File: src/rtl/ibuf_ctrl_if.sv
// ibuf_ctrl_if -- handshake and status bundle between the input-buffer
// controller and its neighbours (upstream stream, input buffer, crossbar).
//
//   slave  : the controller side (ibuf_ctrl)
//   master : the driving side (upstream source / crossbar / testbench)
//
//   i_valid, i_data         upstream element stream
//   o_ready                 controller accepts an element this cycle
//   o_ibuf_we, o_ibuf_data  shift-enable and stage-0 data for the buffer
//   o_start, i_done         compute start pulse / compute finished
//   i_clear                 synchronous abort of the current frame
//   o_busy, o_count         status: not filling / elements loaded in frame
//   o_frames                completed-frame counter (wraps)
interface ibuf_ctrl_if #(
    parameter int datatype_size = 8,
    parameter int fifo_length   = 5,
    parameter int cnt_width     = 8
);
    localparam int DEPTH = fifo_length * 2;
    localparam int CW    = $clog2(DEPTH + 1);

    logic                     i_valid;
    logic [datatype_size-1:0] i_data;
    logic                     o_ready;
    logic                     o_ibuf_we;
    logic [datatype_size-1:0] o_ibuf_data;
    logic                     o_start;
    logic                     i_done;
    logic                     i_clear;
    logic                     o_busy;
    logic [CW-1:0]            o_count;
    logic [cnt_width-1:0]     o_frames;

    modport slave (
        input  i_valid, i_data, i_done, i_clear,
        output o_ready, o_ibuf_we, o_ibuf_data, o_start, o_busy, o_count, o_frames
    );

    modport master (
        output i_valid, i_data, i_done, i_clear,
        input  o_ready, o_ibuf_we, o_ibuf_data, o_start, o_busy, o_count, o_frames
    );
endinterface

File: src/rtl/ibuf_ctrl.sv
// ibuf_ctrl -- fills a DEPTH-element shift buffer (DEPTH = fifo_length*2)
// from a valid/ready stream, then fires a one-cycle start to the crossbar
// and waits for its done before accepting the next frame.
//
//   clk    : sole clock, rising edge
//   rst_n  : asynchronous active-low reset
//   bus    : ibuf_ctrl_if.slave (stream in, buffer write, start/done, status)
//
// Frame flow: FILL (accept DEPTH elements) -> SETTLE (one cycle for the
// last element to land in the buffer registers) -> START (o_start pulse)
// -> COMPUTE (wait for i_done) -> FILL. i_clear aborts to FILL from any
// state without counting a frame.
module ibuf_ctrl #(
    parameter int datatype_size = 8,
    parameter int fifo_length   = 5,
    parameter int cnt_width     = 8
) (
    input  logic        clk,
    input  logic        rst_n,
    ibuf_ctrl_if.slave  bus
);
    localparam int DEPTH = fifo_length * 2;
    localparam int CW    = $clog2(DEPTH + 1);

    typedef enum logic [1:0] {FILL, SETTLE, START, COMPUTE} state_t;

    state_t               state, state_nxt;
    logic [CW-1:0]        cnt, cnt_nxt;
    logic [cnt_width-1:0] frames, frames_nxt;
    // Holds o_ready low until the first edge after reset release.
    logic                 rdy_en;
    logic                 accept;

    always_ff @(posedge clk or negedge rst_n) begin
        if (!rst_n) begin
            state  <= FILL;
            cnt    <= '0;
            frames <= '0;
            rdy_en <= 1'b0;
        end else begin
            state  <= state_nxt;
            cnt    <= cnt_nxt;
            frames <= frames_nxt;
            rdy_en <= 1'b1;
        end
    end

    always_comb begin
        state_nxt  = state;
        cnt_nxt    = cnt;
        frames_nxt = frames;
        if (bus.i_clear) begin
            // Abort wins over accept and done in the same cycle.
            state_nxt = FILL;
            cnt_nxt   = '0;
        end else begin
            unique case (state)
                FILL: begin
                    if (accept) begin
                        cnt_nxt = cnt + CW'(1);
                        if (cnt == CW'(DEPTH - 1))
                            state_nxt = SETTLE;
                    end
                end
                SETTLE:  state_nxt = START;
                START:   state_nxt = COMPUTE;
                COMPUTE: begin
                    if (bus.i_done) begin
                        state_nxt  = FILL;
                        cnt_nxt    = '0;
                        frames_nxt = frames + cnt_width'(1);
                    end
                end
                default: state_nxt = FILL;
            endcase
        end
    end

    assign bus.o_ready     = (state == FILL) && rdy_en && !bus.i_clear;
    assign accept          = bus.i_valid && bus.o_ready;
    assign bus.o_ibuf_we   = accept;
    assign bus.o_ibuf_data = bus.i_data[datatype_size-1:0];
    assign bus.o_start     = (state == START) && !bus.i_clear;
    assign bus.o_busy      = (state != FILL);
    assign bus.o_count     = cnt;
    assign bus.o_frames    = frames;
endmodule

File: src/flat_wrapper.sv
// flat-port wrapper written by rule: the top's interface ports become plain ports
module ibuf_ctrl_flat 
#(
    parameter int datatype_size = 8,
    parameter int fifo_length   = 5,
    parameter int cnt_width     = 8
)
  (clk, rst_n, bus_i_valid, bus_i_data, bus_i_done, bus_i_clear, bus_o_ready, bus_o_ibuf_we, bus_o_ibuf_data, bus_o_start, bus_o_busy, bus_o_count, bus_o_frames);
  ibuf_ctrl_if #(.datatype_size(datatype_size), .fifo_length(fifo_length), .cnt_width(cnt_width)) bus_i ();
  input  logic clk;
  input  logic rst_n;
  input wire logic [$bits(bus_i.i_valid)-1:0] bus_i_valid;
  input wire logic [$bits(bus_i.i_data)-1:0] bus_i_data;
  input wire logic [$bits(bus_i.i_done)-1:0] bus_i_done;
  input wire logic [$bits(bus_i.i_clear)-1:0] bus_i_clear;
  output wire logic [$bits(bus_i.o_ready)-1:0] bus_o_ready;
  output wire logic [$bits(bus_i.o_ibuf_we)-1:0] bus_o_ibuf_we;
  output wire logic [$bits(bus_i.o_ibuf_data)-1:0] bus_o_ibuf_data;
  output wire logic [$bits(bus_i.o_start)-1:0] bus_o_start;
  output wire logic [$bits(bus_i.o_busy)-1:0] bus_o_busy;
  output wire logic [$bits(bus_i.o_count)-1:0] bus_o_count;
  output wire logic [$bits(bus_i.o_frames)-1:0] bus_o_frames;
  assign bus_i.i_valid = bus_i_valid;
  assign bus_i.i_data = bus_i_data;
  assign bus_i.i_done = bus_i_done;
  assign bus_i.i_clear = bus_i_clear;
  assign bus_o_ready = bus_i.o_ready;
  assign bus_o_ibuf_we = bus_i.o_ibuf_we;
  assign bus_o_ibuf_data = bus_i.o_ibuf_data;
  assign bus_o_start = bus_i.o_start;
  assign bus_o_busy = bus_i.o_busy;
  assign bus_o_count = bus_i.o_count;
  assign bus_o_frames = bus_i.o_frames;
  ibuf_ctrl #(.datatype_size(datatype_size), .fifo_length(fifo_length), .cnt_width(cnt_width)) u_core (.clk(clk), .rst_n(rst_n), .bus(bus_i));
endmodule
File: config.mk
export PLATFORM = ihp-sg13g2
export DESIGN_NAME = ibuf_ctrl_flat
export DESIGN_NICKNAME = d
export VERILOG_FILES = /design/src/rtl/ibuf_ctrl_if.sv /design/src/rtl/ibuf_ctrl.sv /design/src/flat_wrapper.sv
export SDC_FILE = /design/constraint.sdc
export NUM_CORES = 1
export LEC_CHECK = 0
export ABC_AREA = 1
export BUFFER_PORTS_ARGS = -buffer_cell sg13g2_buf_2
export CAP_MARGIN = 20
export CELL_PAD_IN_SITES_DETAIL_PLACEMENT = 1
export CELL_PAD_IN_SITES_GLOBAL_PLACEMENT = 2
export CORE_MARGIN = 20
export CORE_UTILIZATION = 26
export CTS_CLUSTER_SIZE = 5
export DETAILED_ROUTE_END_ITERATION = 7
export PLACE_DENSITY = 0.76
export REMOVE_ABC_BUFFERS = 1
export SYNTH_ARGS = -nofsm -noshare
export SYNTH_HDL_FRONTEND = slang
export SYNTH_SLANG_ARGS = --single-unit
File: constraint.sdc
create_clock -name clk -period 0.83 [get_ports clk]
set_input_delay 0.0415 -clock clk [delete_from_list [all_inputs] [get_ports clk]]
set_output_delay 0.0415 -clock clk [all_outputs]
set_load 0.02 [all_outputs]
==> flow_metrics.tcl, run 1 <==
set metrics [dict create \
    die_area_mm2 0.0130 \
    initial_utilization_pct 28.4 \
    io_pins 37 \
    wl_per_cell_um 23.1 \
    tapCellCount 0 \
    finalSetupViolCount 10 \
    cts_tree "done" \
    critPathSlowestCell "dfrbpq_2" \
    dp.cells 128 \
    numCtsBuffers 5 \
    period_needed_ns 0.924 \
    areaGrowthSynthToFinish_pct 34.1 \
    startpoint_type "flip-flop" \
    synth_area_leaders "dfrbpq_1 51%, inv_1 5.7%, nand2_1 5.6%" \
    critical-path-top-delay-family "buffers and inverters" \
    critPathMostFrequentCell "inv_2" \
    ys_types 22 \
    die_w_um 114 \
    ys_warn_count 1 \
    hp-class "input pin to output pin" \
    hold_violations 0 \
    crit_path_max_incr_delay_ns 0.20 \
    holdWs_ns 0.0831 \
    irDropWorstVdd_mv 15.9 \
    yosysSeqAreaShare_pct 51.5 \
    rsz0062_at_grt "true" \
    grt_pass1_wl_mm 5.28 \
    grt_max_degree 9 \
    crit_path_end_kind "output pin" \
    dr.pass1.iters 3 \
    regArea_um2 738 \
    drv_fanout 0 \
    clkLatencyLatePin_ns 0.19 \
    p_leak_uw 0.188 \
    endpoint "bus_o_ibuf_we" \
    reg2regPathDepth 8 \
    gp_congestion 0.474 \
    worstSetupPathType "flip-flop to output pin" \
    power.total_uw 2190 \
    num-nets-final 155 \
    cp_data_required_time_ns 0.79 \
    clk_path_buf_depth 2 \
    drcViolationCount 0 \
    failed_checks "negative setup slack" \
    rr_startpoint "u_core.state[1]$_DFFE_PN0P_" \
    ys_ff_latch 15 \
    yosys.area.top_type_share_pct 51.5 \
    syn_inst 95 \
    overflow 0 \
    fillers 378 \
    cts_sinks 15 \
    max_slew.worst_pin.slew_ns 0.190 \
    synthesis.area_mm2 0.00143 \
    h-tree-depth 2 \
    detail-route-antenna-nets 0 \
    clk_pin_slew_ns 0.04 \
    crit_chain "inv_2 -> nand2_2 -> nor2_2 -> inv_2 -> nor3_2 -> buf_2 -> buf_8" \
    worst-endpoint-arrival_ns 0.88 \
    final_cells 141 \
    fmax_mhz 1080 \
    drive_gt1_share_pct 33.3 \
    drt-vias-per-instance 5.36 \
    finalMaxSlewViolations 0 \
    final_util_pct 38.1 \
    cp_num_cells 7 \
    max_cap_violations 0 \
    port_buffers 20 \
    core_mm2 0.00503 \
    antenna_found_initial 0 \
    slew_headroom_pct 92.4 \
    powerDensity_mw_per_mm2 1140 \
    synthFlopType "dfrbpq_1" \
    grt_pass1_vias 839 \
    hpwl_mm 2.53 \
    status "finished with violations" \
    ctsHoldBuffers 0 \
    synth_area_leader_cell "dfrbpq_1" \
    ys_top_cells_by_count "15 x dfrbpq_1, 15 x inv_1, 11 x nand2_1" \
    die_y_um 114 \
    vias 756 \
    wirelength_mm 3.25 \
    cts-root-buf "buf_4" \
    critPathMaxFanout 3 \
    period_share_pct 111 \
    grt_usage_pct 3.88 \
    crit_start "u_core.state[1]$_DFFE_PN0P_" \
    rr_endpoint "u_core.bus.o_count[2]$_DFFE_PN0P_" \
    worst_slack_ns -0.0941 \
    multiInputGateArea_um2 573 \
    rows 18 \
    rrSetupSlack_ns -0.09 \
    drtIter0Drc 39 \
    antenna_cells 0 \
    syn_area_per_cell_um2 15.0 \
    cp_num_buf_inv 4 \
    fin_skew_ns 0.00685 \
]
## what timing repair did
action                     CTS  global route
setup buffers                7             0
setup endpoints to repair   12            14
resized for setup            9             6
pin swaps                    5            10
## where the power goes
group          switching [µW]  internal, µW
sequential               79.7          1140
combinational             315           246
clock                     180           224
total                     575          1620
## per-stage QoR
step | instance area [µm²] | setup TNS [ns] | setup WS, ns
after global routing | 1910 | -1.68 | -0.187
after floorplan | 1370 | -0.322 | -0.0963
after CTS | 1880 | -0.621 | -0.113
after detailed placement | 1710 | -0.477 | -0.0747
after global placement | 1710 | -0.120 | -0.0433
final | 1910 | -0.648 | -0.0941
## sequential cells by signal (all words and copies together), names as in the netlist
signal,count
u_core.bus.o_frames,8
u_core.bus.o_count,4
u_core.state,2
u_core.rdy_en,1
## area by class of cell
type | count | share of cell area, %
Inverter | 16 | 4.93
Clock inverter | 1 | 0.284
Multi-Input combinational cell | 55 | 30.0
Sequential cell | 15 | 38.6
Clock buffer | 5 | 3.79
Tie cell | 1 | 0.379
Timing Repair Buffer | 48 | 22.1
## worst min-delay path by stage
stage | startpoint | end | cells past startpoint | slack [ns]
after CTS | bus_i_data[0] | bus_o_ibuf_data[0] | 0 | 0.08
after global placement | bus_i_data[0] | bus_o_ibuf_data[0] | 0 | 0.08
after detailed placement | bus_i_data[0] | bus_o_ibuf_data[0] | 0 | 0.08
final | bus_i_data[0] | bus_o_ibuf_data[0] | 0 | 0.08
after global routing | bus_i_data[1] | bus_o_ibuf_data[1] | 0 | 0.08
after floorplan | bus_i_data[0] | bus_o_ibuf_data[0] | 0 | 0.08
## cells by family after synthesis
| family | after synthesis | synth area share [%] |
|---|---|---|
| AND/OR/NAND/NOR | 39 | 24.5 |
| buffers and inverters | 24 | 10.3 |
| flip-flops | 15 | 51.5 |
| AO/OA/AOI/OAI | 9 | 6.10 |
| XOR/XNOR | 7 | 7.12 |
| other | 1 | 0.508 |
## metal layers
layer / routed length (µm) / share of wire (%) / up-vias / global-route usage (%)
Metal1: - / - / 392 / -
Metal2: 1950 / 60 / 362 / 10.6
Metal5: 0 / 0 / - / 0
Metal4: 14 / 0.43 / 0 / 0
Metal3: 1290 / 40 / 2 / 5.54
## cells in the final DEF (no fill, tap or decap)
cell type / netlist / final
buf_1: 8 / 26
buf_2: 0 / 19
inv_1: 15 / 13
dfrbpq_1: 15 / 13
nand2_1: 11 / 9
nand3_1: 7 / 7
buf_4: 0 / 6
nand2_2: 3 / 5
o21ai_1: 5 / 5
inv_2: 1 / 4
nor3_2: 2 / 4
xnor2_1: 4 / 4
nor2_1: 6 / 4
nor2_2: 1 / 3
xor2_1: 3 / 3
nor2b_1: 2 / 2
nand2b_1: 2 / 2
buf_8: 0 / 2
dfrbpq_2: 0 / 2
nor3_1: 3 / 1
nand4_1: 1 / 1
a22oi_1: 1 / 1
a21oi_1: 2 / 1
nor2b_2: 1 / 1
a21oi_2: 0 / 1
a21o_1: 1 / 1
tiehi: 1 / 1
Note: power is estimated with default switching activity, not from simulation.
==> run 2, diff against run 1 <==
- PLACE_DENSITY: 0.76 -> 0.87
==> flow_metrics.tcl, run 2 (same netlist as run 1, synthesis figures left out) <==
set metrics [dict create \
    final_cells 149 \
    final_util_pct 40.1 \
    final_area_mm2 0.00202 \
    hpwl_mm 2.46 \
    worst-endpoint-arrival_ns 1.00 \
    cts_tree "done" \
    areaGrowthSynthToFinish_pct 41.2 \
    regArea_um2 738 \
    tapCellCount 0 \
    ctsHoldBuffers 0 \
    antenna_cells 0 \
    grt_pass1_wl_mm 5.34 \
    dr.pass1.iters 2 \
    gp_congestion 0.483 \
    period_share_pct 114 \
    grt_max_degree 9 \
    drt-vias-per-instance 5.07 \
    startpoint_type "flip-flop" \
    clkLatencyLatePin_ns 0.18 \
    failed_checks "negative setup slack" \
    numCtsBuffers 5 \
    sw_frac_of_total_pct 26.8 \
    cts-root-buf "buf_4" \
    critPathMostFrequentCell "inv_2" \
    irDropWorstVdd_mv 7.88 \
    p_clk_share_pct 18.0 \
    slew_headroom_pct 94.0 \
    final_common_cell "buf_1" \
    die_w_um 114 \
    wirelength_mm 3.44 \
    drive_gt1_share_pct 40.9 \
    cp_num_buf_inv 4 \
    largest_reg_flops 8 \
    num-nets-final 163 \
    die_area_mm2 0.0130 \
    tns_ns -1.04 \
    grt_pass1_vias 852 \
    antenna_found_initial 0 \
    status "finished with violations" \
    finalMaxSlewViolations 0 \
    h-tree-depth 2 \
    cp_data_required_time_ns 0.89 \
    cts_sinks 15 \
    fmax_mhz 1060 \
    vias 756 \
    multiInputGateArea_um2 608 \
    worst_slack_ns -0.115 \
    core_mm2 0.00503 \
    drtIter0Drc 22 \
    place_area_mm2 0.00172 \
    rsz0062_at_grt "true" \
    die_y_um 114 \
    wl_per_cell_um 23.1 \
    critPathMaxFanout 4 \
    internal_power_uw 1640 \
    clk_path_buf_depth 2 \
    powerDensity_mw_per_mm2 1120 \
    max_cap_violations 0 \
    fin_skew_ns 0.00493 \
    initial_utilization_pct 28.4 \
    crit_path_end_kind "flip-flop" \
    critical-path-top-delay-family "buffers and inverters" \
    seqPwrFrac_pct 54.7 \
    critPathSlowestCell "dfrbpq_2" \
    port_buffers 20 \
    hold_violations 0 \
    period_needed_ns 0.945 \
    dp.cells 130 \
    hp-class "input pin to output pin" \
    clk_pin_slew_ns 0.04 \
    crit_path_max_incr_delay_ns 0.20 \
    worstSetupPathType "flip-flop to flip-flop" \
    finalSetupViolCount 14 \
    rows 18 \
    detail-route-antenna-nets 0 \
    overflow 0 \
    io_pins 37 \
    crit_chain "inv_2 -> nand2_2 -> buf_1 -> nor2b_2 -> inv_2 -> nand3_1 -> buf_4 -> o21ai_1" \
    grt_usage_pct 4.00 \
    max_slew.worst_pin.slew_ns 0.151 \
    p_switching_uw 603 \
    layout_common_cells "30 x buf_1, 23 x buf_2, 13 x dfrbpq_1, 12 x inv_1, 10 x nand2_2" \
    p_leak_uw 0.182 \
    drv_fanout 0 \
    drcViolationCount 0 \
    p_comb_share_pct 27.2 \
    fillers 381 \
]
-- run 2: cell count changes in the layout (fill, tap and decap cells not counted), sizes merged --
| cell | delta |
|---|---|
| buf | +8 |
-- run 2: area by class of cell --
cell class,instances,area share [%]
timing repair buffer,56,24.2
inverter,16,4.77
multi-input combinational,55,30.2
clock inverter,1,0.270
clock buffer,5,3.60
tie,1,0.360
sequential,15,36.6
-- run 2: through the flow --
step | hold WS, ns | setup WS [ns] | power [µW]
finish | 0.0831 | -0.115 | 2250
global route | 0.0834 | -0.209 | 2370
CTS | 0.0833 | -0.103 | 2200
detailed placement | 0.0833 | -0.0581 | 1730
global placement | 0.0833 | 0.00414 | 1710
floorplan | 0.0830 | -0.0963 | 1480
-- run 2: path summary, 6_finish.rpt --
path,from,end,depth (start not counted),slack (ns)
worst max-delay path,u_core.state[1]$_DFFE_PN0P_,u_core.bus.o_count[1]$_DFFE_PN0P_,8,-0.12
worst min-delay path,bus_i_data[0],bus_o_ibuf_data[0],0,0.08
worst max register to register,u_core.state[1]$_DFFE_PN0P_,u_core.bus.o_count[1]$_DFFE_PN0P_,8,-0.12
worst min register to register,u_core.bus.o_frames[4]$_DFFE_PN0P_,u_core.bus.o_frames[4]$_DFFE_PN0P_,1,0.30
max in group asynchronous,rst_n,u_core.bus.o_frames[1]$_DFFE_PN0P_,2,0.50
min in group asynchronous,rst_n,u_core.bus.o_count[1]$_DFFE_PN0P_,1,0.12
-- run 2: repair_timing --
item                                    CTS  global route
resized for setup                        14            13
setup buffers                            12             4
pin swaps                                12             9
hold endpoints to repair                  0             0
endpoints found under the setup margin   13            17
cloned                                    0             0
-- run 2: per-layer routing --
metal	wire, µm	GRT usage (%)	part of all wire (%)
Metal4	0	0	0
Metal3	1350	5.65	39
Metal2	2090	11.0	61
Metal5	0	0	0
-- run 2: power groups by stage --
stage / registers (µW) / logic [µW] / clock network (µW)
6_report: 1230 / 613 / 406
4_1_cts: 1220 / 563 / 418
3_5_place_dp: 1230 / 504 / 0
3_3_place_gp: 1220 / 484 / 0
2_1_floorplan: 1290 / 193 / 0
5_1_grt: 1240 / 679 / 445
